Note: the PDK is modified. The flow below ran on ASAP7 with modified .lib files, in which the cells' delays, pin capacitances and power were randomly rescaled. The results are therefore not those of the original ASAP7. The other PDK files (.lef, .gds, wire RC) are unchanged.

===== src/rtl/fifo_burst_reader.sv =====
// ---------------------------------------------------------------------------
// fifo_burst_reader
//
// Read-side stage for a lookahead synchronous FIFO. Waits until the FIFO
// holds at least BURST_LEN words, then drains exactly BURST_LEN words onto a
// registered valid/ready stream, marking the final beat with m_last.
//
// Optional feature (macro FIFO_BURST_RD_TIMEOUT_EN): when fewer than
// BURST_LEN words have sat in the FIFO for TIMEOUT cycles, the words present
// are flushed as a short burst.
//
// Handshake: a beat transfers on a rising edge where m_valid & m_ready are
// both high. While m_valid is high and m_ready is low, m_data/m_last/m_valid
// hold and no FIFO word is read.
//
// Ports:
//   clk, rst_n   clock, asynchronous active-low reset
//   sclr         synchronous clear (issued together with the FIFO's sclr)
//   fifo_data    FIFO head word (valid while !fifo_empty)
//   fifo_empty   FIFO empty flag
//   fifo_uw      FIFO used-word count, ADDR_WIDTH+1 bits
//   fifo_rd_en   FIFO read enable (combinational)
//   m_valid      output beat valid (registered)
//   m_ready      downstream accepts the beat
//   m_data       output beat data (registered)
//   m_last       last beat of the burst (registered)
//   m_len        length of the current burst, held from first to last beat
//   busy         high while a burst is being issued (BURST or DRAIN)
//   state_dbg    current FSM state (0=IDLE, 1=BURST, 2=DRAIN)
// ---------------------------------------------------------------------------
module fifo_burst_reader #(
  parameter int DATA_WIDTH = 32,
  parameter int ADDR_WIDTH = 8,
  parameter int BURST_LEN  = 16,
  parameter int TIMEOUT    = 64
) (
  input  logic                  clk,
  input  logic                  rst_n,
  input  logic                  sclr,
  input  logic [DATA_WIDTH-1:0] fifo_data,
  input  logic                  fifo_empty,
  input  logic [ADDR_WIDTH:0]   fifo_uw,
  output logic                  fifo_rd_en,
  output logic                  m_valid,
  input  logic                  m_ready,
  output logic [DATA_WIDTH-1:0] m_data,
  output logic                  m_last,
  output logic [ADDR_WIDTH:0]   m_len,
  output logic                  busy,
  output logic [1:0]            state_dbg
);

  localparam int LW = ADDR_WIDTH + 1;
  localparam logic [LW-1:0] BL = LW'(BURST_LEN);

  if (BURST_LEN < 1 || BURST_LEN > (1 << ADDR_WIDTH) || TIMEOUT < 1) begin : g_bad_param
    $error("fifo_burst_reader: BURST_LEN or TIMEOUT out of range");
  end

  typedef enum logic [1:0] {
    IDLE  = 2'd0,
    BURST = 2'd1,
    DRAIN = 2'd2
  } state_t;

  state_t          state_q, state_d;
  logic [LW-1:0]   remaining_q;
  logic            start_full;
  logic            start_part;
  logic            accept;

`ifdef FIFO_BURST_RD_TIMEOUT_EN
  localparam int TW = $clog2(TIMEOUT + 1);
  localparam logic [TW-1:0] TO_LAST = TW'(TIMEOUT - 1);
  logic [TW-1:0] timer_q;
`endif

  assign accept    = m_valid & m_ready;
  assign busy      = (state_q != IDLE);
  assign state_dbg = state_q;

  // Next-state and read-enable logic.
  always_comb begin
    state_d    = state_q;
    fifo_rd_en = 1'b0;
    start_full = 1'b0;
    start_part = 1'b0;
    case (state_q)
      IDLE: begin
        // A full burst wins over a timeout flush in the same cycle.
        if (fifo_uw >= BL) begin
          state_d    = BURST;
          start_full = 1'b1;
        end
`ifdef FIFO_BURST_RD_TIMEOUT_EN
        else if (timer_q == TO_LAST && !fifo_empty) begin
          state_d    = BURST;
          start_part = 1'b1;
        end
`endif
      end
      BURST: begin
        // The empty guard is redundant with the start check but keeps the
        // FIFO safe from underflow regardless of upstream behaviour.
        fifo_rd_en = (remaining_q != '0) & ~fifo_empty & (~m_valid | m_ready);
        if (fifo_rd_en && remaining_q == LW'(1)) begin
          state_d = DRAIN;
        end
      end
      DRAIN: begin
        if (accept) begin
          state_d = IDLE;
        end
      end
      default: state_d = IDLE;
    endcase
  end

  always_ff @(posedge clk or negedge rst_n) begin
    if (!rst_n) begin
      state_q <= IDLE;
    end else if (sclr) begin
      state_q <= IDLE;
    end else begin
      state_q <= state_d;
    end
  end

  // Output register and burst counter. sclr aborts any burst in flight
  // without issuing m_last.
  always_ff @(posedge clk or negedge rst_n) begin
    if (!rst_n) begin
      m_valid     <= 1'b0;
      m_last      <= 1'b0;
      m_data      <= '0;
      m_len       <= '0;
      remaining_q <= '0;
    end else if (sclr) begin
      m_valid     <= 1'b0;
      m_last      <= 1'b0;
      m_data      <= '0;
      m_len       <= '0;
      remaining_q <= '0;
    end else begin
      if (start_full) begin
        remaining_q <= BL;
        m_len       <= BL;
      end else if (start_part) begin
        remaining_q <= fifo_uw;
        m_len       <= fifo_uw;
      end

      if (fifo_rd_en) begin
        m_data      <= fifo_data;
        m_valid     <= 1'b1;
        m_last      <= (remaining_q == LW'(1));
        remaining_q <= remaining_q - LW'(1);
      end else if (accept) begin
        m_valid <= 1'b0;
        m_last  <= 1'b0;
      end
    end
  end

`ifdef FIFO_BURST_RD_TIMEOUT_EN
  // Counts cycles a partial word count has been waiting in IDLE.
  always_ff @(posedge clk or negedge rst_n) begin
    if (!rst_n) begin
      timer_q <= '0;
    end else if (sclr || state_q != IDLE || state_d != IDLE || fifo_empty) begin
      timer_q <= '0;
    end else if (fifo_uw < BL) begin
      timer_q <= timer_q + TW'(1);
    end
  end
`endif

endmodule


===== config.mk =====
export PLATFORM = asap7
export DESIGN_NAME = fifo_burst_reader
export DESIGN_NICKNAME = d
export VERILOG_FILES = /design/src/rtl/fifo_burst_reader.sv
export SDC_FILE = /design/constraint.sdc
export NUM_CORES = 1
export LEC_CHECK = 0
export BUFFER_PORTS_ARGS = -buffer_cell BUFx2_ASAP7_75t_R
export CORE_UTILIZATION = 45
export CORNER = WC
export CTS_BUF_LIST = BUFx4_ASAP7_75t_R
export DETAILED_ROUTE_END_ITERATION = 8
export PLACE_DENSITY = 0.74
export SETUP_SLACK_MARGIN = 10.0
export SYNTH_ARGS = -nofsm -noshare
export SYNTH_HDL_FRONTEND = slang
export SYNTH_SLANG_ARGS = --single-unit
export WC_NLDM_LIB_FILES = /design/modified/asap7sc7p5t_AO_RVT_SS_nldm_211120.lib /design/modified/asap7sc7p5t_INVBUF_RVT_SS_nldm_220122.lib /design/modified/asap7sc7p5t_OA_RVT_SS_nldm_211120.lib /design/modified/asap7sc7p5t_SIMPLE_RVT_SS_nldm_211120.lib /design/modified/asap7sc7p5t_SEQ_RVT_SS_nldm_220123.lib

===== constraint.sdc =====
# times in ps, capacitances in fF
create_clock -name clk -period 660 [get_ports clk]
set_input_delay 33 -clock clk [delete_from_list [all_inputs] [get_ports clk]]
set_output_delay 33 -clock clk [all_outputs]
set_load 1 [all_outputs]

===== asap7_excerpts/config.mk =====
# Some lines of asap7/config.mk
# The design's config.mk overrides what is set with ?=.
export DONT_USE_CELLS          = *x1p*_ASAP7* *xp*_ASAP7*
export DONT_USE_CELLS          += SDF* ICG*
export MIN_ROUTING_LAYER       ?= M2
export MIN_CLK_ROUTING_LAYER   ?= M4
export MAX_ROUTING_LAYER       ?= M7

===== asap7_excerpts/tech.lef =====
# Some lines of asap7/lef/asap7_tech_1x_201209.lef
LAYER M1
  TYPE ROUTING ;
  DIRECTION VERTICAL ;
  PITCH 0.036 ;
  WIDTH 0.018 ;
END M1
LAYER M2
  TYPE ROUTING ;
  DIRECTION HORIZONTAL ;
  WIDTH 0.018 ;
  PITCH 0.045 0.036 ;
END M2
LAYER M3
  TYPE ROUTING ;
  DIRECTION VERTICAL ;
  PITCH 0.036 ;
  WIDTH 0.018 ;
END M3
LAYER M4
  TYPE ROUTING ;
  DIRECTION HORIZONTAL ;
  PITCH 0.048 ;
  WIDTH 0.024 ;
END M4
LAYER M5
  TYPE ROUTING ;
  DIRECTION VERTICAL ;
  PITCH 0.048 ;
  WIDTH 0.024 ;
END M5
LAYER M6
  TYPE ROUTING ;
  DIRECTION HORIZONTAL ;
  PITCH 0.064 ;
  WIDTH 0.032 ;
END M6
LAYER M7
  TYPE ROUTING ;
  DIRECTION VERTICAL ;
  PITCH 0.064 ;
  WIDTH 0.032 ;
  TYPE ROUTING ;
  DIRECTION VERTICAL ;
END M7
# Some lines of asap7/lef/asap7sc7p5t_28_R_1x_220121a.lef
SITE asap7sc7p5t
  CLASS CORE ;
  SIZE 0.054 BY 0.270 ;
END asap7sc7p5t

===== asap7_excerpts/setRC.tcl =====
# Some lines of asap7/setRC.tcl
# kohm/um and fF/um, for estimates until the routed wires are extracted.
set_layer_rc -layer M2 -resistance 4.62311E-02 -capacitance 1.84542E-01
set_layer_rc -layer M3 -resistance 3.63251E-02 -capacitance 1.53955E-01
set_layer_rc -layer M4 -resistance 2.03083E-02 -capacitance 1.89434E-01
set_layer_rc -layer M5 -resistance 1.93005E-02 -capacitance 1.71593E-01
set_layer_rc -layer M6 -resistance 1.18619E-02 -capacitance 1.76146E-01
set_layer_rc -layer M7 -resistance 1.25311E-02 -capacitance 1.47030E-01
set_wire_rc -signal -resistance 3.23151E-02 -capacitance 1.73323E-01
set_wire_rc -clock -resistance 5.13971E-02 -capacitance 1.44549E-01

===== asap7_excerpts/modified/cells.lib =====
/* Modified .lib (not the original ASAP7 values) */
/* An excerpt, not the whole library; the values are the modified ones that the flow read. Cells:
   for some kinds of gate, the type with the most total area after synthesis of run 1. Some cells of
   the worst setup path after synthesis of run 1 are included. Delay tables are given for some arcs
   of that path, cut to the rows and columns near its slews and loads. Where several tables fit an
   arc's edges, the slowest sets its delay; tables that set no delay on this path are left out.
   Further tables are examples, with their first few index points only. All files have the units and
   conditions of the first. Everything else is left out. */
/* /design/modified/asap7sc7p5t_AO_RVT_SS_nldm_211120.lib (modified) */
library (asap7sc7p5t_AO_RVT_SS_nldm_211120) {
  delay_model : table_lookup;
  capacitive_load_unit (1,ff);
  leakage_power_unit : "1pW";
  time_unit : "1ps";
  voltage_unit : "1V";
  nom_voltage : 0.63;
  lu_table_template (delay_template_7x7_x1) {
    variable_1 : input_net_transition;
    variable_2 : total_output_net_capacitance;
  }
  power_lut_template (power_template_7x7_x1) {
    variable_1 : input_transition_time;
    variable_2 : total_output_net_capacitance;
  }
  cell (AO32x1_ASAP7_75t_R) {
    area : 0.11664;
    leakage_power () {
      value : 1282.13;
    }
    pin (Y) {
      direction : output;
      function : "(A1 * A2 * A3) + (B1 * B2)";
      timing () {
        related_pin : "A2";
        timing_sense : positive_unate;
        timing_type : combinational;
        when : "(A1 * A3 * B1 * !B2)";
        cell_rise (delay_template_7x7_x1) {
          index_1 ("40, 80, 160");
          index_2 ("0.72, 1.44");
          values ( \
            "61.4172, 70.1815", \
            "73.1622, 82.1039", \
            "89.8086, 99.1658" \
          );
        }
      }
      internal_power () {
        related_pin : "B2";
        when : "(!A1 * !A2 * !A3 * B1)";
        rise_power (power_template_7x7_x1) {
          index_1 ("5, 10, 20");
          index_2 ("0.72, 1.44, 2.88");
          values ( \
            "0.0888943, 0.0916373, 0.0943544", \
            "0.0873791, 0.0902362, 0.0929758", \
            "0.0853192, 0.0878687, 0.0906223" \
          );
        }
      }
    }
    pin (A1) {
      direction : input;
      capacitance : 0.541694;
    }
    pin (A2) {
      direction : input;
      capacitance : 0.444111;
    }
    pin (A3) {
      direction : input;
      capacitance : 0.500139;
    }
    pin (B1) {
      direction : input;
      capacitance : 0.481855;
    }
    pin (B2) {
      direction : input;
      capacitance : 0.432789;
    }
  }
}
/* /design/modified/asap7sc7p5t_INVBUF_RVT_SS_nldm_220122.lib (modified) */
library (asap7sc7p5t_INVBUF_RVT_SS_nldm_211120) {
  lu_table_template (delay_template_7x7_x1) {
    variable_1 : input_net_transition;
    variable_2 : total_output_net_capacitance;
  }
  power_lut_template (power_template_7x7_x1) {
    variable_1 : input_transition_time;
    variable_2 : total_output_net_capacitance;
  }
  cell (BUFx2_ASAP7_75t_R) {
    area : 0.0729;
    leakage_power () {
      value : 1603.02;
    }
    pin (Y) {
      direction : output;
      function : "A";
    }
    pin (A) {
      direction : input;
      capacitance : 0.592605;
    }
  }
  cell (BUFx3_ASAP7_75t_R) {
    area : 0.08748;
    pin (Y) {
      direction : output;
      function : "A";
      timing () {
        related_pin : "A";
        timing_sense : positive_unate;
        timing_type : combinational;
        cell_fall (delay_template_7x7_x1) {
          index_1 ("10, 20, 40");
          index_2 ("2.88, 5.76, 11.52");
          values ( \
            "39.6586, 47.1602, 60.4501", \
            "44.5235, 52.0434, 65.3444", \
            "53.7364, 61.2847, 74.5801" \
          );
        }
      }
    }
    pin (A) {
      direction : input;
      capacitance : 0.687617;
    }
  }
  cell (INVx1_ASAP7_75t_R) {
    area : 0.04374;
    leakage_power () {
      value : 664.729;
    }
    pin (Y) {
      direction : output;
      function : "!A";
      timing () {
        related_pin : "A";
        timing_sense : negative_unate;
        timing_type : combinational;
        cell_rise (delay_template_7x7_x1) {
          index_1 ("5, 10");
          index_2 ("0.72, 1.44, 2.88");
          values ( \
            "14.4072, 21.2038, 34.6241", \
            "16.973, 23.8164, 37.2521" \
          );
        }
      }
      internal_power () {
        related_pin : "A";
        rise_power (power_template_7x7_x1) {
          index_1 ("5, 10");
          index_2 ("0.72, 1.44, 2.88");
          values ( \
            "0.138065, 0.140196, 0.141711", \
            "0.134118, 0.137156, 0.138942" \
          );
        }
      }
    }
    pin (A) {
      direction : input;
      capacitance : 0.798697;
    }
  }
}
/* /design/modified/asap7sc7p5t_OA_RVT_SS_nldm_211120.lib (modified) */
library (asap7sc7p5t_OA_RVT_SS_nldm_211120) {
  lu_table_template (delay_template_7x7_x1) {
    variable_1 : input_net_transition;
    variable_2 : total_output_net_capacitance;
  }
  cell (OA21x2_ASAP7_75t_R) {
    area : 0.10206;
    leakage_power () {
      value : 2969.86;
    }
    pin (Y) {
      direction : output;
      function : "(A1 * B) + (A2 * B)";
      timing () {
        related_pin : "A1";
        timing_sense : positive_unate;
        timing_type : combinational;
        cell_rise (delay_template_7x7_x1) {
          index_1 ("5, 10");
          index_2 ("1.44, 2.88");
          values ( \
            "44.0881, 52.5593", \
            "46.3235, 54.8064" \
          );
        }
      }
    }
    pin (A1) {
      direction : input;
      capacitance : 0.492485;
    }
    pin (A2) {
      direction : input;
      capacitance : 0.521207;
    }
    pin (B) {
      direction : input;
      capacitance : 0.510344;
    }
  }
}
/* /design/modified/asap7sc7p5t_SIMPLE_RVT_SS_nldm_211120.lib (modified) */
library (asap7sc7p5t_SIMPLE_RVT_SS_nldm_211120) {
  lu_table_template (delay_template_7x7_x1) {
    variable_1 : input_net_transition;
    variable_2 : total_output_net_capacitance;
  }
  cell (AND4x1_ASAP7_75t_R) {
    area : 0.10206;
    pin (Y) {
      direction : output;
      function : "(A * B * C * D)";
      timing () {
        related_pin : "C";
        timing_sense : positive_unate;
        timing_type : combinational;
        cell_fall (delay_template_7x7_x1) {
          index_1 ("40, 80, 160");
          index_2 ("0.72, 1.44");
          values ( \
            "32.1215, 35.939", \
            "40.5616, 44.6112", \
            "51.3377, 55.812" \
          );
        }
      }
    }
    pin (A) {
      direction : input;
      capacitance : 0.564122;
    }
    pin (B) {
      direction : input;
      capacitance : 0.52116;
    }
    pin (C) {
      direction : input;
      capacitance : 0.517455;
    }
    pin (D) {
      direction : input;
      capacitance : 0.537011;
    }
  }
  cell (AND5x1_ASAP7_75t_R) {
    area : 0.11664;
    leakage_power () {
      value : 1003.32;
    }
    pin (Y) {
      direction : output;
      function : "(A * B * C * D * E)";
    }
    pin (A) {
      direction : input;
      capacitance : 0.490644;
    }
    pin (B) {
      direction : input;
      capacitance : 0.441748;
    }
    pin (C) {
      direction : input;
      capacitance : 0.440397;
    }
    pin (D) {
      direction : input;
      capacitance : 0.440103;
    }
    pin (E) {
      direction : input;
      capacitance : 0.478884;
    }
  }
  cell (NAND2x1_ASAP7_75t_R) {
    area : 0.08748;
    leakage_power () {
      value : 938.308;
    }
    pin (Y) {
      direction : output;
      function : "(!A) + (!B)";
      timing () {
        related_pin : "A";
        timing_sense : negative_unate;
        timing_type : combinational;
        cell_rise (delay_template_7x7_x1) {
          index_1 ("20, 40");
          index_2 ("1.44, 2.88");
          values ( \
            "35.9227, 49.3806", \
            "46.5363, 60.2279" \
          );
        }
      }
    }
    pin (A) {
      direction : input;
      capacitance : 0.934148;
    }
    pin (B) {
      direction : input;
      capacitance : 0.933688;
    }
  }
  cell (NOR2x1_ASAP7_75t_R) {
    area : 0.08748;
    leakage_power () {
      value : 1947.64;
    }
    pin (Y) {
      direction : output;
      function : "(!A * !B)";
      timing () {
        related_pin : "A";
        timing_sense : negative_unate;
        timing_type : combinational;
        cell_rise (delay_template_7x7_x1) {
          index_1 ("5, 10");
          index_2 ("0.72, 1.44");
          values ( \
            "15.897, 21.1981", \
            "17.7576, 23.098" \
          );
        }
      }
    }
    pin (A) {
      direction : input;
      capacitance : 1.04363;
    }
    pin (B) {
      direction : input;
      capacitance : 1.06078;
    }
  }
  cell (OR4x1_ASAP7_75t_R) {
    area : 0.10206;
    leakage_power () {
      value : 1146.57;
    }
    pin (Y) {
      direction : output;
      function : "(A) + (B) + (C) + (D)";
      timing () {
        related_pin : "A";
        timing_sense : positive_unate;
        timing_type : combinational;
        cell_rise (delay_template_7x7_x1) {
          index_1 ("5, 10, 20");
          index_2 ("0.72, 1.44");
          values ( \
            "19.1399, 23.9849", \
            "21.0005, 25.8464", \
            "24.511, 29.3671" \
          );
        }
      }
    }
    pin (A) {
      direction : input;
      capacitance : 0.565068;
    }
    pin (B) {
      direction : input;
      capacitance : 0.520078;
    }
    pin (C) {
      direction : input;
      capacitance : 0.51597;
    }
    pin (D) {
      direction : input;
      capacitance : 0.535445;
    }
  }
  cell (TIEHIx1_ASAP7_75t_R) {
    area : 0.04374;
    leakage_power () {
      value : 1.41065;
    }
    pin (H) {
      direction : output;
      function : "1";
    }
  }
  cell (XNOR2x2_ASAP7_75t_R) {
    area : 0.16038;
    leakage_power () {
      value : 2263.17;
    }
    pin (Y) {
      direction : output;
      function : "(A * B) + (!A * !B)";
      timing () {
        related_pin : "A";
        timing_sense : positive_unate;
        timing_type : combinational;
        when : "B";
        cell_rise (delay_template_7x7_x1) {
          index_1 ("5, 10, 20");
          index_2 ("1.44, 2.88");
          values ( \
            "30.2923, 35.8828", \
            "31.5495, 37.1419", \
            "34.0272, 39.6094" \
          );
        }
      }
    }
    pin (A) {
      direction : input;
      capacitance : 1.03752;
    }
    pin (B) {
      direction : input;
      capacitance : 0.98761;
    }
  }
}
/* /design/modified/asap7sc7p5t_SEQ_RVT_SS_nldm_220123.lib (modified) */
library (asap7sc7p5t_SEQ_RVT_SS_nldm_220123) {
  lu_table_template (delay_template_7x7) {
    variable_1 : input_net_transition;
    variable_2 : total_output_net_capacitance;
  }
  power_lut_template (passive_power_template_7x1) {
    variable_1 : input_transition_time;
  }
  cell (DFFASRHQNx1_ASAP7_75t_R) {
    area : 0.37908;
    leakage_power () {
      value : 3483.82;
    }
    pin (QN) {
      direction : output;
      function : "IQN";
      timing () {
        related_pin : "CLK";
        timing_sense : non_unate;
        timing_type : rising_edge;
        cell_fall (delay_template_7x7) {
          index_1 ("5, 10");
          index_2 ("2.88, 5.76, 11.52");
          values ( \
            "172.464, 206.577, 260.803", \
            "175.545, 209.635, 263.92" \
          );
        }
      }
    }
    pin (CLK) {
      direction : input;
      capacitance : 0.407943;
      internal_power () {
        when : "(!D * !RESETN * !SETN * !QN)";
        rise_power (passive_power_template_7x1) {
          index_1 ("5, 10, 20");
          values ( \
            "0.229249, 0.227552, 0.224862" \
          );
        }
      }
    }
    pin (D) {
      direction : input;
      capacitance : 0.496142;
    }
    pin (RESETN) {
      direction : input;
      capacitance : 0.661783;
    }
    pin (SETN) {
      direction : input;
      capacitance : 0.964825;
    }
    ff (IQN,IQNN) {
      clear : "!SETN";
      clocked_on : "CLK";
      next_state : "!D";
      preset : "!RESETN";
    }
  }
}

# results with the modified .lib
Use of the excerpt's cells after synthesis of run 1 --
Instances and area:
- DFFASRHQNx1 | number 46, total area 17.438 sq um
- AO32x1 | number 33, total area 3.849 sq um
- INVx1 | number 49, total area 2.143 sq um
- BUFx2 | number 16, total area 1.166 sq um
- OA21x2 | number 8, total area 0.816 sq um
- AND5x1 | number 5, total area 0.583 sq um
- NAND2x1 | number 5, total area 0.437 sq um
- AND4x1 | number 4, total area 0.408 sq um
- OR4x1 | number 4, total area 0.408 sq um
- NOR2x1 | number 4, total area 0.350 sq um
- BUFx3 | number 3, total area 0.262 sq um
- XNOR2x2 | number 1, total area 0.160 sq um
- TIEHIx1 | number 1, total area 0.044 sq um
- other types (18) | number 46, total area 5.278 sq um
- all cells | number 225, total area 33.344 sq um

Slew, load and delay along the worst setup path after synthesis of run 1 --
OpenSTA, ideal clock, no wires.
Start of the path: path kind register -> register, clock arrival at the launching flip-flop 0.0 ps
Arc by arc:
- DFFASRHQNx1 | pins CLK->QN, edges rise->fall, slew at the input 0.0 ps, fanout 5, load 3.29 fF, arc delay 174.2 ps, arrival at the output 174.2 ps
- AND4x1 | pins C->Y, edges fall->fall, slew at the input 106.1 ps, fanout 1, load 0.69 fF, arc delay 43.9 ps, arrival at the output 218.1 ps
- BUFx3 | pins A->Y, edges fall->fall, slew at the input 14.5 ps, fanout 9, load 6.41 fF, arc delay 50.9 ps, arrival at the output 268.9 ps
- NAND2x1 | pins A->Y, edges fall->rise, slew at the input 37.9 ps, fanout 3, load 1.78 fF, arc delay 48.6 ps, arrival at the output 317.6 ps
- BUFx2 | pins A->Y, edges rise->rise, slew at the input 57.7 ps, fanout 10, load 4.74 fF, arc delay 70.3 ps, arrival at the output 387.9 ps
- BUFx2 | pins A->Y, edges rise->rise, slew at the input 53.4 ps, fanout 10, load 4.44 fF, arc delay 67.5 ps, arrival at the output 455.3 ps
- AO32x1 | pins A2->Y, edges rise->rise, slew at the input 50.5 ps, fanout 1, load 0.50 fF, arc delay 61.8 ps, arrival at the output 517.1 ps
At the end point: arrival time 517.1 ps, data required time 596.0 ps, path slack 78.9 ps

# results with the modified .lib
==> metrics, run 1 <==
area leader, netlist=DFFASRHQNx1; Crit Path Max Fanout=16; Pre-antenna DRT Iters=2; Leakage=roughly 430 nW; RSZ-0062 raised after global routing=false; Final Max Slew Viols=0; DP HPWL=537 microns; post-route setup slack=28.7 ps; vias in the first global route=around 2800; Worst Skew=between 6 and 7 ps; Distinct cells, synth=31; Seq/Total Area, Yosys=52.3%; busiest grt layer=M2; yosys warns=1; port bufs=80; M3 global-route usage=approximately a fifth; height of the die=10.6 microns; fill count=342; critical setup path kind=flip-flop to flip-flop; Syn Inst Count=225; worst slew pin tran=220 ps; Placed Cells=411; DR vias/cell=6.26; M4 global-route usage=2.61%; share of cells above drive strength 1=a little under half; Final Net Count=475; GRT Util Overall=8.91%; M2 Use GR=19.1%; Core ar.=71.4 sq um; Hold Path Class=input pin to async pin; clock transition at the registers of the reported paths=50 ps; Critical Path End Type=flip-flop; mapped cell area=33.3 sq um; I/O Pins=93; endpoints failing hold=0; DRC=0; Clock Tree Buf Depth=2; CP endpoint=m_data[10]; Remaining Overflow, GRT=0; first-pass GRT wire length=between 1000 and 1500 microns; drt wl/cell=1.66 microns; CTS root buf=BUFx4; clock sink total=46; First DRT Iteration DRCs=166; Main synth FF type=DFFASRHQNx1; Max-cap violations=0; CTS H-Tree Depth=2; reg2reg setup slack=around 29 ps; area growth from synthesis to final layout=44.6%; largest net degree at the start of global routing=27; reg-to-reg critical path startpoint=state_dbg[1]; Reg2Reg Depth=5; clock latency on the worst-skew pair=113 ps; Initial Util=46.7%; Detail Route Antenna Nets=0; crit path launch=state_dbg[1]; Fmax=around 1.6 GHz; Rel. slew slack=about 31%; min cycle time layout=around 630 ps; Std-Cell Rows=31; DRT Wirelength=819 microns; reg2reg end=m_data[10]; Area contributors post-synth=DFFASRHQNx1 52%, AO32x1 12%, INVx1 6.4%; Mean Syn Cell Area=0.148 sq um; Placed Area=42.2 sq um; total chip power=162 uW; die width=10.6 microns; Non-Filler Instances=492; Final Cell Area=48.2 sq um; status=completed; CTS tree=done; # diodes=0; Max rail drop VDD=0.00127 V; CP required=722 ps; die area=around 110 sq um; pre-CTS setup slack=-12.6 ps; total clock buffers created by CTS=5; top cell type's share of synthesized area=52.3%; Tcrit/Tclk final=95.7%; PwrDens=about 3400 mW/mm^2; vias=3081; Yosys reg bits=46; GP Congestion=0.504; Final setup violation count=0; asr flop ratio synth=100%; startpoint types=flip-flop; crit path DAT=693 ps
==> final cells by class <==
type                    count  area [sq um]  area share (%)
flip-flops and latches     46          17.4            36.2
repair buffers            168          12.3            25.5
multi-input cells         103          11.3            23.5
tie cells                  54          2.36            4.90
inverters                  51          2.32            4.81
well taps                  62          1.81            3.75
clock buffers               5         0.510            1.06
clock inverters             3         0.160           0.333
==> through the flow <==
step	setup TNS, ps	hold WS [ps]	utilization [%]
3_5_place_dp	-209	65.0	59.0
4_1_cts	0	10.5	67.4
5_1_grt	0	11.2	67.5
3_3_place_gp	-174	64.1	59.0
6_report	0	13.0	67.5
2_1_floorplan	0	-13.9	-
==> synth_stat cells, types with 2 or more instances <==
cell type	count
AO221x1	2
AO21x1	4
OA21x2	8
BUFx6f	4
AND4x1	4
OR4x1	4
OR5x1	3
OA211x2	6
DFFASRHQNx1	46
NAND2x1	5
AO32x1	33
INVx1	49
AOI21x1	4
AND5x1	5
NOR2x1	4
BUFx2	16
AND3x1	6
BUFx3	3
AOI211x1	2
AND2x2	6
==> cells in the final DEF (no fill, tap or decap), drive strengths merged, types with 2 or more instances in the layout <==
master	netlist	layout
AND2	6	6
AND3	6	6
AND4	4	4
AND5	5	5
AO21	4	4
AO221	3	3
AO32	33	33
AOI21	4	4
AOI211	2	2
BUF	24	173
DFFASRHQN	46	46
INV	51	54
NAND2	5	5
NOR2	4	4
OA21	8	9
OA211	6	6
OR4	4	4
OR5	3	3
TIEHI	1	46
TIELO	1	8
==> cell families after synthesis <==
kind of cell	count (synthesis)	synth area share (%)
buffers and inverters	75	13.8
flip-flops	46	52.3
AO/OA/AOI/OAI	60	20.9
XOR/XNOR	1	0.481
AND/OR/NAND/NOR	41	12.2
other	2	0.262
==> critical path: stages (launching register included) <==
cell and delay, ps:
DFFASRHQNx1 158, BUFx2 90, INVx6 39, OR4x1 63, OA21x2 123, AO32x1 101
==> metal layers <==
layer	wire length, microns	up-vias
M2	255	1624
M4	101	58
M1	-	1142
M3	418	257
M6	0	0
M5	43	0
M7	0	-
==> worst min-delay path by stage <==
stage | start | to | slack (ps) | cells past startpoint
after floorplan | rst_n | m_data[0] | -14 | 0
after global placement | rst_n | m_data[21] | 64 | 1
after detailed placement | rst_n | m_data[21] | 65 | 1
after CTS | sclr | m_len[4] | 11 | 4
after global routing | m_ready | m_valid | 11 | 4
final | rst_n | m_data[1] | 13 | 4
==> power by group <==
part	internal (mW)	switching [mW]
Clock	0.0173	0.0197
Sequential	0.0517	0.00263
Combinational	0.0360	0.0340
Total	0.105	0.0563
==> flip-flops by register name (all words and copies together) (netlist names) <==
name	cells
state_dbg	2
m_valid	1
m_last	1
m_len	1
m_data	32
remaining_q	9
==> timing repair <==
item	in CTS	in global routing
cloned	1	0
setup buffers	1	1
endpoints found under the setup margin	33	1
endpoints found under the hold margin	61	0
hold buffers	70	0
pin swaps	1	0
resized for setup	0	1
Power figures use the tool's default switching activity.
==> run 2, diff against run 1 <==
--- a/config.mk
+++ b/config.mk
@@ -6,10 +6,12 @@
 export NUM_CORES = 1
 export LEC_CHECK = 0
 export BUFFER_PORTS_ARGS = -buffer_cell BUFx2_ASAP7_75t_R
+export CAP_MARGIN = 10
 export CORE_UTILIZATION = 45
 export CORNER = WC
 export CTS_BUF_LIST = BUFx4_ASAP7_75t_R
 export DETAILED_ROUTE_END_ITERATION = 8
+export MAX_ROUTING_LAYER = M5
 export PLACE_DENSITY = 0.74
 export SETUP_SLACK_MARGIN = 10.0
 export SYNTH_ARGS = -nofsm -noshare
# results with the modified .lib
==> run 2 against run 1 <==
Power up 1.9%. Die area is the same. Via count fell by 0.71%. Hold slack gained 4.5 ps. Clock-buffer cell count rose by 1. Critical path type unchanged. Critical path depth shrank 1. Global-route usage up 2.9 points. Sequential cell count did not move. Routed wire length up 1.7%. Sequential share of layout area is essentially flat.
==> metrics, run 2 (synthesis results as in run 1) <==
status=completed; Rel. slew slack=35.4% (+4.1 points); height of the die=10.6 microns (unchanged); final hold slack=17.6 ps (+4.52 ps); fill count=357 (+4.4%); Max rail drop VDD=0.00140 V (+10%); I/O Pins=93 (unchanged); CP required=723 ps (+2 ps); pre-CTS setup slack=-4.13 ps (+8.45 ps); # diodes=0 (unchanged); crit path launch=state_dbg[1]; Placed Area=42.2 sq um (about the same); share of cells above drive strength 1=46.7% (unchanged); sequential standard cell area=17.4 sq um (unchanged); most frequent cells in the layout=165 x BUFx2, 50 x INVx1, 46 x DFFASRHQNx1, 46 x TIEHIx1, 33 x AO32x1; Initial Util=46.7% (unchanged); Final setup violation count=0 (unchanged); most common cell after layout, fill and taps aside=BUFx2; area growth from synthesis to final layout=44.7%; Std-Cell Rows=31 (unchanged); vias=3059 (-0.71%); endpoints failing hold=0 (unchanged); First DRT Iteration DRCs=119 (-28%); PwrDens=3410 mW/mm^2 (+1.7%); GP Congestion=0.513 (+1.9%); RSZ-0062 raised after global routing=false; DRC=0 (unchanged); Final Cell Area=48.3 sq um (+0.12%); Fmax=1.61 GHz (+1.8%); Reg2Reg Depth=4 (-1); Final Max Slew Viols=0 (unchanged); routed wl M3=427 microns (+2.2%); M2 Routed Length=255 microns (unchanged); Biggest register=m_data; DP HPWL=543 microns (+1.0%); CTS tree=done; clock sink total=46 (unchanged); Clock Tree Buf Depth=2 (unchanged); Final Net Count=475 (unchanged); Max-cap violations=0 (unchanged); max FFs per register=32 (unchanged); post-route setup slack=40.0 ps (+11.3 ps); GRT Util Overall=11.8% (+2.9 points); Worst Skew=7.57 ps (+0.599 ps); first-pass GRT wire length=1320 microns (+1.6%); port bufs=80 (unchanged); total clock buffers created by CTS=5 (unchanged); multi-input logic area=11.3 sq um (unchanged); largest net degree at the start of global routing=25 (-7.4%); TNS Setup=0 ps (unchanged); reg2reg end=m_data[22]; DR vias/cell=6.22 (-0.71%); Core ar.=71.4 sq um (unchanged); Critical Path End Type=flip-flop; reg2reg setup slack=40 ps (+11 ps); vias in the first global route=2917 (+3.3%); Top Metal Used=M5; die width=10.6 microns (unchanged); clock latency on the worst-skew pair=113 ps (about the same); CTS root buf=BUFx4; reg-to-reg critical path startpoint=state_dbg[1]; Util after Layout=67.6% (+0.082 points); CTS H-Tree Depth=2 (unchanged); min cycle time layout=620 ps (-11.3 ps); M4 WL=102 microns (+0.99%); die area=113 sq um (unchanged); drt wl/cell=1.69 microns (+1.7%); Pre-antenna DRT Iters=4 (+2); Tcrit/Tclk final=93.9% (-1.7 points); startpoint types=flip-flop; crit path DAT=683 ps (-10 ps); clock transition at the registers of the reported paths=48 ps (-2 ps); Detail Route Antenna Nets=0 (unchanged); Leakage=433 nW (+0.32%); Remaining Overflow, GRT=0 (unchanged); Hold Path Class=input pin to flip-flop; worst slew pin tran=207 ps (-13.3 ps); critical setup path kind=flip-flop to flip-flop; Crit Path Max Fanout=16 (unchanged); DRT Wirelength=833 microns (+1.7%); CP endpoint=m_data[22]
==> run 2: changes by cell type in the layout (fill, tap and decap cells not counted) <==
| cell | change |
|---|---|
| BUFx4 | +1 |
| BUFx3 | +1 |
| BUFx2 | -1 |
| INVx2 | -1 |
==> run 2: worst max-delay path, stage by stage, from the launching register on <==
cell,delay (ps)
DFFASRHQNx1,226
INVx6,48
OR4x1,65
OA21x2,127
AO32x1,103
==> run 2: repair_timing <==
| item | CTS | global route |
|---|---|---|
| setup endpoints to repair | 33 | 0 |
| hold buffers | 70 | 0 |
| setup buffers | 2 | 0 |
| endpoints found under the hold margin | 57 | 0 |
| resized for setup | 0 | 0 |
==> run 2: worst min-delay path by stage <==
stage / depth (start not counted) / startpoint / endpoint / slack (ps)
finish: 4 / sclr / m_len[4] / 18
detailed placement: 1 / rst_n / m_data[21] / 58
global placement: 1 / rst_n / m_data[21] / 58
global route: 4 / sclr / m_len[4] / 17
CTS: 4 / sclr / m_len[4] / 12
floorplan: 0 / rst_n / m_data[0] / -14
==> run 2: where the power goes <==
group / switching [mW] / internal (mW) / total (mW)
logic: 0.0340 / 0.0360 / 0.0704
clock network: 0.0198 / 0.0200 / 0.0398
registers: 0.00280 / 0.0517 / 0.0546
==> run 2: cell type report <==
cell class | count | share of cell area [%]
tap | 62 | 3.75
clock inverter | 2 | 0.211
inverter | 51 | 4.80
clock buffer | 6 | 1.27
tie | 54 | 4.89
sequential | 46 | 36.1
multi-input combinational | 103 | 23.5
timing repair buffer | 168 | 25.5
==> run 2: layer usage <==
layer,GRT usage (%),up-vias
M7,-,-
M4,2.61,56
M1,-,1142
M6,-,0
M3,19.8,244
M5,3.13,0
M2,18.4,1617
==> run 2: metrics by stage <==
step | power [mW] | cells
finish | 0.165 | 492
global route | 0.171 | 492
CTS | 0.165 | 492
detailed placement | 0.117 | 411
global placement | 0.116 | 411
floorplan | 0.103 | 277
==> run 3, diff against run 2 <==
--- a/config.mk
+++ b/config.mk
@@ -7,12 +7,12 @@
 export LEC_CHECK = 0
 export BUFFER_PORTS_ARGS = -buffer_cell BUFx2_ASAP7_75t_R
 export CAP_MARGIN = 10
-export CORE_UTILIZATION = 45
+export CORE_UTILIZATION = 52
 export CORNER = WC
 export CTS_BUF_LIST = BUFx4_ASAP7_75t_R
 export DETAILED_ROUTE_END_ITERATION = 8
 export MAX_ROUTING_LAYER = M5
-export PLACE_DENSITY = 0.74
+export PLACE_DENSITY = 0.83
 export SETUP_SLACK_MARGIN = 10.0
 export SYNTH_ARGS = -nofsm -noshare
 export SYNTH_HDL_FRONTEND = slang
# results with the modified .lib
==> run 3 against run 2 <==
Hold slack worse by 6.8 ps. Clock-buffer cell count increased by 1. Routed wire length up 1.1%. Die area decreased by 11%. Non-clock buffer count increased by 1. First-iteration DRC count decreased by 18%. Combinational power grew 2%. Highest routed layer unchanged. Register-to-register slack worse by 13 ps. Cell count down 0.61%. Critical endpoint is now m_data[17]. Setup slack lost 13 ps. Largest cell class unchanged.
==> metrics, run 3 (synthesis results as in run 1) <==
M4 global-route usage=2.79% (+0.18 points); Util after Layout=77.8% (+10 points); CP max-delay cell=DFFASRHQNx1; startpoint types=flip-flop; Clock Tree Buf Depth=2 (unchanged); delay-heaviest family, CP=compound AO/OA/AOI/OAI gates; First DRT Iteration DRCs=97 (-18%); area growth from synthesis to final layout=45.1%; CP bufs+invs=2 (+1); Std-Cell Rows=29 (-6.5%); DRC=0 (unchanged); Switch Pwr=56.5 uW (about the same); min cycle time layout=633 ps (+13.1 ps); port bufs=80 (unchanged); Leakage=437 nW (+0.76%); die width=10.0 microns (-5.7%); GP Congestion=0.549 (+7.0%); busiest grt layer=M2; PwrDens=3490 mW/mm^2 (+2.1%); first-pass GRT wire length=1360 microns (+3.6%); M3 global-route usage=22.2% (+2.4 points); Max-cap violations=0 (unchanged); TNS Setup=0 ps (unchanged); Placed Cells=407 (-0.97%); reg-to-reg critical path startpoint=state_dbg[1]; Pre-antenna DRT Iters=4 (unchanged); share of cells above drive strength 1=47.1% (+0.36 points); die area=100 sq um (-11%); Initial Util=53.6% (+7.0 points); Crit Path Max Fanout=16 (unchanged); Sw Share=33.5% (-0.78 points); # diodes=0 (unchanged); RSZ-0062 raised after global routing=false; Final Net Count=476 (+0.21%); reg2reg setup slack=27 ps (-13 ps); most common cell after layout, fill and taps aside=BUFx2; post-route setup slack=26.9 ps (-13.1 ps); Detail Route Antenna Nets=0 (unchanged); Remaining Overflow, GRT=0 (unchanged); total chip power=169 uW (+2.3%); Non-Filler Instances=489 (-0.61%); total clock buffers created by CTS=5 (unchanged); vias=3064 (+0.16%); clock sink total=46 (unchanged); DP HPWL=531 microns (-2.1%); status=completed; CTS root buf=BUFx4; CP required=721 ps (-2 ps); clock latency on the worst-skew pair=112 ps (about the same); Seq pwr share=32.5% (-0.7 points); Core ar.=62.2 sq um (-13%); CP peak stage delay=157 ps (-69 ps); drt wl/cell=1.72 microns (+1.7%); Reg2Reg Depth=5 (+1); hold endpoint=m_valid; I/O Pins=93 (unchanged); max FFs per register=32 (unchanged); Hold Crit Depth=4 (unchanged); Hold Path Class=input pin to flip-flop; Fmax=1.58 GHz (-2.1%); pre-CTS setup slack=-9.60 ps (-5.47 ps); Int Pwr=112 uW (+3.5%); Stages on worst setup path=5 (+1); endpoints failing hold=0 (unchanged); Rel. slew slack=47.1% (+12 points); DRT Wirelength=842 microns (+1.1%); worst slew pin tran=169 ps (-37.3 ps); largest net degree at the start of global routing=47 (+88%); Biggest register=m_data; DR vias/cell=6.27 (+0.78%); Final setup violation count=0 (unchanged); vias in the first global route=2953 (+1.2%); CTS tree=done; GRT Util Overall=13.8% (+2.0 points); CTS H-Tree Depth=2 (unchanged); critical setup path kind=flip-flop to flip-flop; height of the die=10.0 microns (-5.7%); Critical Path End Type=flip-flop; fill count=298 (-17%); clock group share of total power=24.8% (+0.7 points); Max rail drop VDD=0.00154 V (+9.6%); Final Max Slew Viols=0 (unchanged); M2 Use GR=23.3% (+4.8 points); reg2reg end=m_data[17]; crit path DAT=694 ps (+11 ps); most frequent cells in the layout=165 x BUFx2, 49 x INVx1, 46 x DFFASRHQNx1, 46 x TIEHIx1, 33 x AO32x1; Worst Skew=7.34 ps (-0.223 ps); Tcrit/Tclk final=95.9% (+2.0 points); clock transition at the registers of the reported paths=49 ps (about the same); min-delay src=m_ready; CP cell instances=BUFx2, INVx6, OR4x1, OA21x2, AO32x1; logic gate share of total power=42.7% (about the same)
## run 3: cell types whose count changed in the layout (fill, tap and decap cells not counted), sizes merged
cell  change
BUF       +2
INV       -1
## run 3: worst max path at each step
stage,from,to,slack (ps)
after floorplan,remaining_q[2],m_data[0],79
after global placement,state_dbg[1],m_data[20],-2
after detailed placement,state_dbg[1],m_data[17],-10
after CTS,state_dbg[0],fifo_rd_en,14
after global routing,state_dbg[1],m_data[22],13
final,state_dbg[1],m_data[17],27
## run 3: power groups by stage
stage / clock network, mW / logic [mW] / registers, mW
global route: 0.0446 / 0.0748 / 0.0550
floorplan: 0 / 0.0464 / 0.0566
CTS: 0.0422 / 0.0705 / 0.0549
detailed placement: 0 / 0.0615 / 0.0564
global placement: 0 / 0.0610 / 0.0563
finish: 0.0419 / 0.0720 / 0.0547
## run 3: layer usage
layer / vias to the layer above / routed length (microns)
M7: - / 0
M6: 0 / 0
M5: 0 / 38
M4: 44 / 98
M3: 251 / 428
M2: 1625 / 276
M1: 1144 / -
## run 3: what timing repair did
action                                 in CTS  in global routing
pin swaps                                   1                  0
hold buffers                               71                  0
setup buffers                               0                  2
endpoints found under the hold margin      81                  0
setup endpoints to repair                  32                  1
cloned                                      1                  0
## run 3: worst min-delay path: stages
cell and delay (ps):
BUFx2 25, BUFx2 38, NOR2x1 23, OA21x2 54
## run 3: metrics by stage
stage	hold WS, ps	cell area (sq um)
2_1_floorplan	-13.9	35.6
3_3_place_gp	70.2	42.1
3_5_place_dp	69.2	42.1
4_1_cts	9.41	48.2
5_1_grt	13.3	48.4
6_report	10.7	48.4
## run 3: cell type report
class	instances	area (sq um)	area share [%]
Clock buffer	7	0.714	1.48
Tie cell	54	2.36	4.88
Sequential cell	46	17.4	36.0
Timing Repair Buffer	169	12.5	25.8
Multi-Input combinational cell	103	11.3	23.4
Clock inverter	1	0.0583	0.121
Tap cell	58	1.69	3.50
Inverter	51	2.32	4.79
